==> src/rtl/mips_mc_controller.sv <==
// Multicycle control FSM for the 8-bit miniMIPS datapath. It fetches each instruction as
// four byte reads, decodes the opcode, and drives the datapath selects and strobes (Moore).
//
// state   | meaning
// FETCH1-4| byte read n, latch into IR byte n-1, PC += 1
// DECODE  | compute branch target, dispatch on opcode
// MEMADR  | base + imm address for LB/SB
// LBRD    | read data memory at ALU out
// LBWR    | write memdata into rt
// SBWR    | write rd2 to data memory at ALU out
// RTYPEEX | ALU op per funct
// RTYPEWR | write ALU out into rd
// BEQEX   | compare, conditional PC load from ALU out
// JEX     | PC load from jump target
// ADDIEX  | rd1 + imm
// ADDIWR  | write ALU out into rt
module mips_mc_controller #(
  parameter int OPW     = 6,
  parameter bit ILLEGAL = 1'b1
) (
  input  logic           clk_i,
  input  logic           rstb_i,
  input  logic           en_i,
  input  logic [OPW-1:0] op_i,
  input  logic           zero_i,
  output logic           memread_o,
  output logic           memwrite_o,
  output logic           iord_o,
  output logic [3:0]     irwrite_o,
  output logic           pcen_o,
  output logic [1:0]     pcsource_o,
  output logic           alusrca_o,
  output logic [1:0]     alusrcb_o,
  output logic [1:0]     aluop_o,
  output logic           regdst_o,
  output logic           regwrite_o,
  output logic           memtoreg_o,
  output logic           illegal_op_o,
  output logic [3:0]     state_o
);

  typedef enum logic [3:0] {
    FETCH1  = 4'd0,
    FETCH2  = 4'd1,
    FETCH3  = 4'd2,
    FETCH4  = 4'd3,
    DECODE  = 4'd4,
    MEMADR  = 4'd5,
    LBRD    = 4'd6,
    LBWR    = 4'd7,
    SBWR    = 4'd8,
    RTYPEEX = 4'd9,
    RTYPEWR = 4'd10,
    BEQEX   = 4'd11,
    JEX     = 4'd12,
    ADDIEX  = 4'd13,
    ADDIWR  = 4'd14,
    UNUSED  = 4'd15
  } state_t;

  localparam logic [OPW-1:0] OP_LB    = OPW'(6'b100000);
  localparam logic [OPW-1:0] OP_SB    = OPW'(6'b101000);
  localparam logic [OPW-1:0] OP_RTYPE = OPW'(6'b000000);
  localparam logic [OPW-1:0] OP_BEQ   = OPW'(6'b000100);
  localparam logic [OPW-1:0] OP_J     = OPW'(6'b000010);
  localparam logic [OPW-1:0] OP_ADDI  = OPW'(6'b001000);

  state_t state_q, state_d;
  logic   illegal_q, illegal_d;

  always_ff @(posedge clk_i or negedge rstb_i) begin
    if (!rstb_i) begin
      state_q   <= FETCH1;
      illegal_q <= 1'b0;
    end else begin
      state_q   <= state_d;
      illegal_q <= illegal_d;
    end
  end

  always_comb begin
    state_d   = state_q;
    illegal_d = illegal_q;
    if (en_i) begin
      case (state_q)
        FETCH1:  state_d = FETCH2;
        FETCH2:  state_d = FETCH3;
        FETCH3:  state_d = FETCH4;
        FETCH4:  state_d = DECODE;
        DECODE: begin
          case (op_i)
            OP_LB, OP_SB: state_d = MEMADR;
            OP_RTYPE:     state_d = RTYPEEX;
            OP_BEQ:       state_d = BEQEX;
            OP_J:         state_d = JEX;
            OP_ADDI:      state_d = ADDIEX;
            default: begin
              state_d = FETCH1;
              if (ILLEGAL) illegal_d = 1'b1;
            end
          endcase
        end
        MEMADR: begin
          if (op_i == OP_LB)      state_d = LBRD;
          else if (op_i == OP_SB) state_d = SBWR;
          else                    state_d = FETCH1;
        end
        LBRD:    state_d = LBWR;
        RTYPEEX: state_d = RTYPEWR;
        ADDIEX:  state_d = ADDIWR;
        default: state_d = FETCH1;
      endcase
    end
  end

  // Raw per-state values; strobes are gated below by en and reset.
  logic       mr_raw, mw_raw, rw_raw, pw_raw, pwc_raw;
  logic [3:0] irw_raw;
  logic       iord_raw, asrca_raw, rdst_raw, m2r_raw;
  logic [1:0] psrc_raw, asrcb_raw, aop_raw;

  always_comb begin
    mr_raw    = 1'b0;
    mw_raw    = 1'b0;
    rw_raw    = 1'b0;
    pw_raw    = 1'b0;
    pwc_raw   = 1'b0;
    irw_raw   = 4'b0000;
    iord_raw  = 1'b0;
    asrca_raw = 1'b0;
    rdst_raw  = 1'b0;
    m2r_raw   = 1'b0;
    psrc_raw  = 2'b00;
    asrcb_raw = 2'b00;
    aop_raw   = 2'b00;
    case (state_q)
      FETCH1, FETCH2, FETCH3, FETCH4: begin
        mr_raw    = 1'b1;
        irw_raw   = 4'b0001 << state_q[1:0];
        asrcb_raw = 2'b01;
        pw_raw    = 1'b1;
      end
      DECODE: asrcb_raw = 2'b11;
      MEMADR, ADDIEX: begin
        asrca_raw = 1'b1;
        asrcb_raw = 2'b10;
      end
      LBRD: begin
        mr_raw   = 1'b1;
        iord_raw = 1'b1;
      end
      LBWR: begin
        rw_raw  = 1'b1;
        m2r_raw = 1'b1;
      end
      SBWR: begin
        mw_raw   = 1'b1;
        iord_raw = 1'b1;
      end
      RTYPEEX: begin
        asrca_raw = 1'b1;
        aop_raw   = 2'b10;
      end
      RTYPEWR: begin
        rdst_raw = 1'b1;
        rw_raw   = 1'b1;
      end
      BEQEX: begin
        asrca_raw = 1'b1;
        aop_raw   = 2'b01;
        pwc_raw   = 1'b1;
        psrc_raw  = 2'b01;
      end
      JEX: begin
        pw_raw   = 1'b1;
        psrc_raw = 2'b10;
      end
      ADDIWR: rw_raw = 1'b1;
      default: ;
    endcase
  end

  // Strobes drop combinationally when reset is asserted, so an abort leaves no partial write.
  logic strobe_ok;
  assign strobe_ok = en_i & rstb_i;

  assign memread_o  = strobe_ok & mr_raw;
  assign memwrite_o = strobe_ok & mw_raw;
  assign regwrite_o = strobe_ok & rw_raw;
  assign irwrite_o  = strobe_ok ? irw_raw : 4'b0000;
  assign pcen_o     = strobe_ok & (pw_raw | (pwc_raw & zero_i));

  assign iord_o     = rstb_i & iord_raw;
  assign alusrca_o  = rstb_i & asrca_raw;
  assign regdst_o   = rstb_i & rdst_raw;
  assign memtoreg_o = rstb_i & m2r_raw;
  assign pcsource_o = rstb_i ? psrc_raw  : 2'b00;
  assign alusrcb_o  = rstb_i ? asrcb_raw : 2'b00;
  assign aluop_o    = rstb_i ? aop_raw   : 2'b00;

  assign illegal_op_o = illegal_q;
  assign state_o      = state_q;

endmodule

==> config.mk <==
export PLATFORM = asap7
export DESIGN_NAME = mips_mc_controller
export DESIGN_NICKNAME = d
export VERILOG_FILES = /design/src/rtl/mips_mc_controller.sv
export SDC_FILE = /design/constraint.sdc
export NUM_CORES = 1
export LEC_CHECK = 0
export BUFFER_PORTS_ARGS = -buffer_cell BUFx2_ASAP7_75t_R
export CAP_MARGIN = 20
export CORE_MARGIN = 0.5
export CORE_UTILIZATION = 30
export CORNER = TC
export CTS_CLUSTER_SIZE = 12
export DETAILED_ROUTE_END_ITERATION = 16
export PLACE_DENSITY = 0.58
export SYNTH_ARGS = -nofsm -noshare
export SYNTH_HDL_FRONTEND = slang
export SYNTH_SLANG_ARGS = --single-unit
==> constraint.sdc <==
# times in ps, capacitances in fF
create_clock -name clk_i -period 230 [get_ports clk_i]
set_input_delay 11.5 -clock clk_i [delete_from_list [all_inputs] [get_ports clk_i]]
set_output_delay 11.5 -clock clk_i [all_outputs]
set_load 1 [all_outputs]
# Word-level counts from Yosys, hierarchy flattened
# Cells that the tools add are included.
dict set report totals {
  regBits 5
  inputBits 10
  output_inout_bits 23
  wordCells 67
}
dict set report op_classes {
  eq_ne 19
  shift 1
  mux 21
  bitwise_logic 12
  reduce_logical 12
}
# cell n
set op_table {}
lappend op_table {{$pmux W4 S9} 1}
lappend op_table {{$eq A4 B4 Y1 const B} 7}
lappend op_table {{$pmux W4 S5} 1}
lappend op_table {{$eq A4 B3 Y1 const B} 4}
lappend op_table {{$mux W4} 4}
lappend op_table {{$eq A6 B6 Y1 const B} 2}
lappend op_table {{$and A1 B1 Y1} 10}
lappend op_table {{$reduce_or A5 Y1} 2}
lappend op_table {{$mux W1} 9}
lappend op_table {{$eq A4 B2 Y1 const B} 2}
lappend op_table {{$pmux W2 S2} 2}
lappend op_table {{$reduce_or A4 Y1} 2}
lappend op_table {{$eq A6 B2 Y1 const B} 1}
lappend op_table {{$eq A6 B3 Y1 const B} 1}
lappend op_table {{$eq A6 B4 Y1 const B} 1}
lappend op_table {{$logic_not A6 Y1} 1}
lappend op_table {{$mux W2} 3}
lappend op_table {{$pmux W2 S3} 1}
lappend op_table {{$reduce_or A2 Y1} 3}
lappend op_table {{$reduce_or A6 Y1} 1}
lappend op_table {{$eq A4 B1 Y1 const B} 1}
lappend op_table {{$logic_not A4 Y1} 1}
lappend op_table {{$shl A1 B2 Y4 const A} 1}
lappend op_table {{$reduce_and A3 Y1} 1}
lappend op_table {{3 further kinds} 3}

# Depth between registers and ports, before layout
# Gate-level depths: netlist (run 1).
dict set report logic_depth {
  word_depth 5
  ltp_mapped 5
  depth_no_buf 4
}

# Worst setup path after synthesis (run 1)
# No wires, ideal clock.
dict set report synth_timing {
  kind {reg2reg}
  from {register state_q[0] (netlist: state_o[0])}
  to {register state_q[2] (netlist: state_o[2])}
  setup_time_ps 28.1
  arrival_time_ps 189.9
  slack_ps 12.0
  stages_incl_launch_ff 6
  synth_period_minus_slack_ps 218.0
  path_cell_list {DFFASRHQNx1 > BUFx6f > BUFx12f > OR5x1 > OA21x2 > AOI22x1}
}
dict set report synth_via {
  elab_chain_cells 2
  word_cells_on_any_way 10
  cone_classes {8 x eq/ne; 1 x mux; 1 x reduce/logical}
}
# element line_no
set synth_rtl {}
lappend synth_rtl {{from (decl)} 68} ;# state_t state_q, state_d;
lappend synth_rtl {{from (signal assigned)} 76} ;# state_q <= state_d;
lappend synth_rtl {{$eq A4 B4 Y1, or another cell as far along} 85} ;# case (state_q)
lappend synth_rtl {{$pmux W4 S9 *} 85}
# Every way passes the cells marked *; elsewhere a longest branch is shown, timed or not.
# A chain may end at the register's enable or synchronous reset.

# Final worst setup path (run 1)
dict set report layout_timing {
  from {register state_q[1] (netlist: state_o[1])}
  to {output pcen_o}
}
dict set report layout_via {
  elab_chain_cells 5
  word_cells_on_any_way 12
  cone_classes {5 x eq/ne; 2 x mux; 3 x bitwise; 2 x reduce/logical}
}
# element line_no
set layout_rtl {}
lappend layout_rtl {{$eq A4 B2 Y1, or another cell as far along} 136} ;# case (state_q)
lappend layout_rtl {{$reduce_or A5 Y1 (no line) / $mux W1 (equally long branches)} -}
lappend layout_rtl {{$mux W1 / $and A1 B1 Y1 (equally long branches)} {136, 191}}
lappend layout_rtl {{$or A1 B1 Y1 *} 191} ;# assign pcen_o = strobe_ok & (pw_raw | (pwc_raw & zero_i));
lappend layout_rtl {{$and A1 B1 Y1 *} 191}
lappend layout_rtl {{to (decl)} 30} ;# output logic pcen_o,
# Marked as above.

==> impl_metrics.py, run 1 <==
metrics = {
    "setup_path": {
        "path_class": "flip-flop to output port",
        "reg2reg_from": "state_o[2]",
        "reg2reg_setup_slack_ps": 2,
        "cp_max_fo": 6,
        "worstPathRequired_ps": 219,
        "crit_arrival_ps": 225,
        "cp-start-kind": "flip-flop",
        "worst_setup_path_end_kind": "output port",
        "worstSetupStartpoint": "state_o[1]",
    },
    "routing": {
        "dr_wl_m4_um": 25,
        "totalWireLength_um": 284,
        "firstDrtPassIters": 4,
        "vias_per_cell": 5.88,
        "postRouteAntennaNets": 0,
        "wl_m3_um": 139,
        "routedWlPerCell_um": 1.49,
        "dr_total_vias": 1118,
        "first_iter_violations": 25,
        "drc_errors": 0,
        "drt-m2-wl_um": 107,
    },
    "sta": {
        "post-route-min-period_ps": 236,
        "worst_slew_pin_slew_ps": 48.5,
        "finalHoldViolCount": 0,
        "period_share": 1.03,
        "fin_ws_ps": -6.03,
        "rsz0062_at_grt": "true",
        "relSlewSlack": 0.848,
        "setup_viol_count_final": 5,
        "fin_worst_skew_ps": 3.28,
        "max_freq_mhz": 4240,
        "maxSlewViolCount": 0,
    },
    "global_route": {
        "track_usage": 0.0739,
        "grt_max_degree": 15,
        "grt.overflow.total": 0,
        "grt_pass1_wl_um": 464,
        "grt_pass1_vias": 1065,
    },
    "placed_design": {
        "dpl_cell_area_sq_um": 13.9,
        "portBuffers": 32,
        "dp_hpwl_um": 194,
        "gp_congestion": 0.471,
    },
    "finish": {
        "fillers": 169,
        "area_growth_pct": 62.8,
        "nets": 159,
        "num_antenna_cells": 0,
        "mostFrequentLayoutCell": "BUFx2",
        "stdcell_area_sq_um": 17.2,
        "most-common-layout-cells": "28 x BUFx2, 20 x BUFx3, 13 x AND3x1",
        "drive_gt1_frac": 0.595,
    },
    "clocking": {
        "h-tree-depth": 1,
        "cts_num_sinks": 5,
        "cts_tree": "built",
        "path_clk_slew_ps": 16,
        "cts_root_buf": "BUFx2",
        "cts_buffers": 3,
        "clk_path_buf_depth": 2,
        "clk_latency_ps": 37,
    },
    "hold_path": {
        "hp-class": "primary input to flip-flop",
        "min_from": "op_i[5]",
    },
    "yosys": {
        "synthCells": 93,
        "synth_top_area_share": 0.179,
        "synth_top_cell_by_area": "DFFASRHQNx1",
        "synth_area_sq_um": 10.6,
        "ys_types": 33,
        "synth-main-ff-cell": "DFFASRHQNx1",
        "synth_warnings": 1,
        "ys_seq_elements": 5,
        "async_flop_share": 1.00,
        "avgSynthCellArea_sq_um": 0.114,
        "ys_seq_area_frac": 0.179,
        "synthTopCellsByArea": "DFFASRHQNx1 18%, AND3x1 12%, AND2x2 6.6%, OR3x1 5.0%, BUFx6f 4.1%",
    },
    "die": {
        "die_x_um": 6.94,
        "ios": 33,
        "die_h_um": 6.94,
        "start_util": 0.317,
        "core_sq_um": 33.4,
        "dieArea_sq_um": 48.1,
        "rows": 21,
    },
    "job": {
        "max-cap-violations": 0,
    },
    "outcome": {
        "status": "finished, violations left",
        "violations": "setup timing",
    },
    "power": {
        "pwr_density_cell_nw_per_um2": 21200,
        "finalPower_mw": 0.364,
        "ir_drop_mv": 11.5,
        "p_leak_nw": 17.0,
    },
}
layer usage:
metal,vias up,global-route usage,share of wire
M7,-,0,0
M2,585,0.161,0.38
M6,0,0,0
M3,82,0.155,0.49
M4,17,0.0113,0.088
M1,434,-,-
M5,0,0.0315,0.042
worst paths after layout:
check,endpoint,cells past startpoint
setup / recovery,pcen_o,6
hold / removal,state_o[3],3
setup reg to reg,state_o[2],6
hold reg to reg,illegal_op_o,2
max in group asynchronous,state_o[2],3
min in group asynchronous,state_o[0],3
per-stage QoR:
step	hold slack, ps	TNS, ps	std cells	util	worst slack, ps
2_1_floorplan	-9.66	0	97	-	12.0
3_3_place_gp	18.6	0	167	0.415	12.2
3_5_place_dp	18.5	0	167	0.415	10.5
4_1_cts	0.764	-12.7	186	0.481	-5.26
5_1_grt	0.432	-62.5	190	0.516	-12.2
6_report	0.469	-17.9	190	0.516	-6.03
report_power, final:
part	leakage (nW)	switching, mW	internal, mW
clock network	0.512	0.0122	0.0314
logic	15.6	0.123	0.157
registers	0.879	0.00409	0.0365
total	17.0	0.139	0.225
critical path: stages, from the launching register on:
cell and delay [ps]:
DFFASRHQNx1 60, BUFx6f 27, NOR2x2 12, AO21x1 19
AO32x1 24, AND3x1 25, BUFx3 18
logic make-up after synthesis:
family	synth area share
AND/OR/NAND/NOR	0.389
adder cells (fa/ha/maj)	0.0124
XOR/XNOR	0.0317
other	0.00414
flip-flops	0.179
buffers and inverters	0.160
AO/OA/AOI/OAI	0.223
timing repair:
action	in CTS	in global routing
pin swaps	1	3
gates resized for setup	10	23
hold buffers	3	0
endpoints found under the hold margin	6	0
setup endpoints to repair	10	14
setup buffers	12	4
state kept, by name (all words and copies together), names as in the netlist:
| register | flops |
|---|---|
| state_o | 4 |
| illegal_op_o | 1 |
cell usage after synthesis, drive strengths merged, types with 2 or more instances:
| master | count |
|---|---|
| NOR2 | 3 |
| OR5 | 2 |
| AND5 | 2 |
| DFFASRHQN | 5 |
| OAI21 | 2 |
| NAND2 | 2 |
| INV | 10 |
| XNOR2 | 2 |
| AND3 | 14 |
| OR3 | 6 |
| OA21 | 4 |
| OR4 | 4 |
| AND2 | 8 |
| OA211 | 3 |
| AO22 | 2 |
| BUF | 10 |
| AO21 | 5 |
area by class of cell:
cell class | count | area [sq um] | share of cell area
Clock buffer | 4 | 0.423 | 0.0246
Inverter | 10 | 0.598 | 0.0347
Multi-Input combinational cell | 67 | 7.41 | 0.431
Sequential cell | 5 | 1.90 | 0.110
Tap cell | 42 | 1.22 | 0.0712
Tie cell | 5 | 0.219 | 0.0127
Timing Repair Buffer | 57 | 5.44 | 0.316
Power figures use the tool's default switching activity.
==> run 2: changes to the inputs <==
--- a/config.mk
+++ b/config.mk
@@ -5,8 +5,9 @@
 export SDC_FILE = /design/constraint.sdc
 export NUM_CORES = 1
 export LEC_CHECK = 0
-export BUFFER_PORTS_ARGS = -buffer_cell BUFx2_ASAP7_75t_R
+export BUFFER_PORTS_ARGS = -buffer_cell BUFx4_ASAP7_75t_R
 export CAP_MARGIN = 20
+export CORE_ASPECT_RATIO = 1.2
 export CORE_MARGIN = 0.5
 export CORE_UTILIZATION = 30
 export CORNER = TC
==> impl_metrics.py, run 2 (same netlist as run 1, synthesis figures left out) <==
metrics = {
    "clocking": {
        "h-tree-depth": 1,
        "path_clk_slew_ps": 13,
        "cts_root_buf": "BUFx2",
        "clk_path_buf_depth": 2,
        "cts_num_sinks": 5,
        "cts_buffers": 3,
        "clk_latency_ps": 35,
        "cts_tree": "built",
    },
    "routing": {
        "drc_errors": 0,
        "dr_total_vias": 1095,
        "firstDrtPassIters": 2,
        "postRouteAntennaNets": 0,
        "vias_per_cell": 5.76,
        "first_iter_violations": 11,
        "routedWlPerCell_um": 1.42,
        "totalWireLength_um": 270,
    },
    "setup_path": {
        "cp-start-kind": "flip-flop",
        "cp_max_fo": 3,
        "worstRegToRegCells": 6,
        "worstPathRequired_ps": 219,
        "crit_arrival_ps": 230,
        "reg2reg_setup_slack_ps": 1,
        "worst_setup_path_end_kind": "output port",
        "reg2reg_from": "state_o[0]",
        "path_class": "flip-flop to output port",
        "timing.rr.end": "state_o[2]",
    },
    "finish": {
        "nets": 155,
        "final_util": 0.551,
        "drive_gt1_frac": 0.604,
        "most-common-layout-cells": "21 x BUFx4, 14 x BUFx6f, 13 x AND3x1",
        "fillers": 201,
        "mostFrequentLayoutCell": "BUFx4",
        "largest_reg_flops": 4,
        "multiInputGateArea_sq_um": 7.60,
        "final-seq-area_sq_um": 1.90,
        "area_growth_pct": 73.0,
        "num_antenna_cells": 0,
        "stdcell_area_sq_um": 18.3,
    },
    "power": {
        "switching_share": 0.383,
        "p_clk_frac": 0.077,
        "p_seq_frac": 0.115,
        "p_sw_mw": 0.140,
        "power.internal_mw": 0.225,
        "pwr_density_cell_nw_per_um2": 19900,
        "ir_drop_mv": 10.9,
        "p_leak_nw": 19.7,
        "power_frac_comb": 0.808,
    },
    "die": {
        "dieArea_sq_um": 48.1,
        "rows": 23,
        "start_util": 0.318,
        "core_sq_um": 33.2,
        "die_h_um": 7.50,
        "die_x_um": 6.42,
        "ios": 33,
    },
    "outcome": {
        "status": "finished, violations left",
        "violations": "setup timing",
    },
    "sta": {
        "setup_viol_count_final": 5,
        "fin_ws_ps": -11.2,
        "post-route-min-period_ps": 241,
        "fin_worst_skew_ps": 1.50,
        "maxSlewViolCount": 0,
        "worst_slew_pin_slew_ps": 36.8,
        "relSlewSlack": 0.885,
        "finalHoldViolCount": 0,
        "period_share": 1.05,
        "rsz0062_at_grt": "true",
        "max_freq_mhz": 4150,
    },
    "global_route": {
        "grt_pass1_vias": 1063,
        "grt_max_degree": 15,
        "track_usage": 0.0709,
        "grt_pass1_wl_um": 450,
        "grt.overflow.total": 0,
    },
    "placed_design": {
        "dp_slack_ps": 7.40,
        "portBuffers": 32,
        "dp_hpwl_um": 191,
        "dpl_cell_area_sq_um": 14.9,
        "gp_congestion": 0.472,
    },
    "job": {
        "max-cap-violations": 0,
    },
    "hold_path": {
        "hp-class": "primary input to asynchronous set/reset pin",
    },
}
==> run 2: cell types whose count changed in the layout (fill, tap and decap cells not counted), sizes merged <==
| cell | before | now |
|---|---|---|
| BUF | 61 | 57 |
==> run 2: metrics by stage <==
step / hold slack, ps / total power, mW / instances / TNS (ps)
after detailed placement: 17.4 / 0.244 / 171 / 0
after floorplan: -9.66 / 0.202 / 97 / 0
after global placement: 16.7 / 0.244 / 171 / 0
after global routing: 4.46 / 0.378 / 190 / -111
final: 4.30 / 0.365 / 190 / -34.3
after CTS: 4.07 / 0.343 / 189 / -34.1
==> run 2: per-layer routing <==
metal / GRT usage / wire length [um] / up-vias / share of wire
M3: 0.161 / 147 / 68 / 0.54
M2: 0.146 / 96 / 581 / 0.36
M7: 0 / 0 / - / 0
M5: 0.0173 / 10 / 0 / 0.037
M1: - / - / 426 / -
M6: 0 / 0 / 0 / 0
M4: 0.0148 / 16 / 20 / 0.059
==> run 2: worst max-delay path by stage <==
stage,endpoint,slack (ps),startpoint,cells past startpoint
global placement,pcen_o,10,state_o[1],6
floorplan,state_o[2],12,state_o[0],5
CTS,pcen_o,-10,state_o[1],6
global route,pcen_o,-18,state_o[1],6
finish,pcen_o,-11,state_o[1],6
detailed placement,pcen_o,7,state_o[1],6
==> run 2: area by class of cell <==
type | instances | area share
multi-input combinational | 67 | 0.415
inverter | 10 | 0.0319
timing repair buffer | 53 | 0.348
clock buffer | 4 | 0.0159
tap | 46 | 0.0734
sequential | 5 | 0.104
tie | 5 | 0.0120
==> run 2: timing repair <==
action / CTS / global route
resized for setup: 28 / 9
hold endpoints to repair: 5 / 0
pin swaps: 7 / 4
endpoints found under the setup margin: 11 / 16
cloned: 0 / 0
hold buffers: 1 / 0
setup buffers: 13 / 1
==> run 2: critical path, cell delays in order (launching register included) <==
cell         delay, ps
DFFASRHQNx1         67
BUFx6f              27
NOR2x2              12
AO21x1              18
AO32x1              24
AND3x1              27
BUFx4f              18
==> run 2: power by group through the flow <==
stage / logic, mW / clock network (mW) / registers (mW)
after floorplan: 0.161 / 0 / 0.0410
after global placement: 0.202 / 0 / 0.0419
after detailed placement: 0.202 / 0 / 0.0420
after CTS: 0.273 / 0.0281 / 0.0421
after global routing: 0.306 / 0.0293 / 0.0427
final: 0.295 / 0.0280 / 0.0420
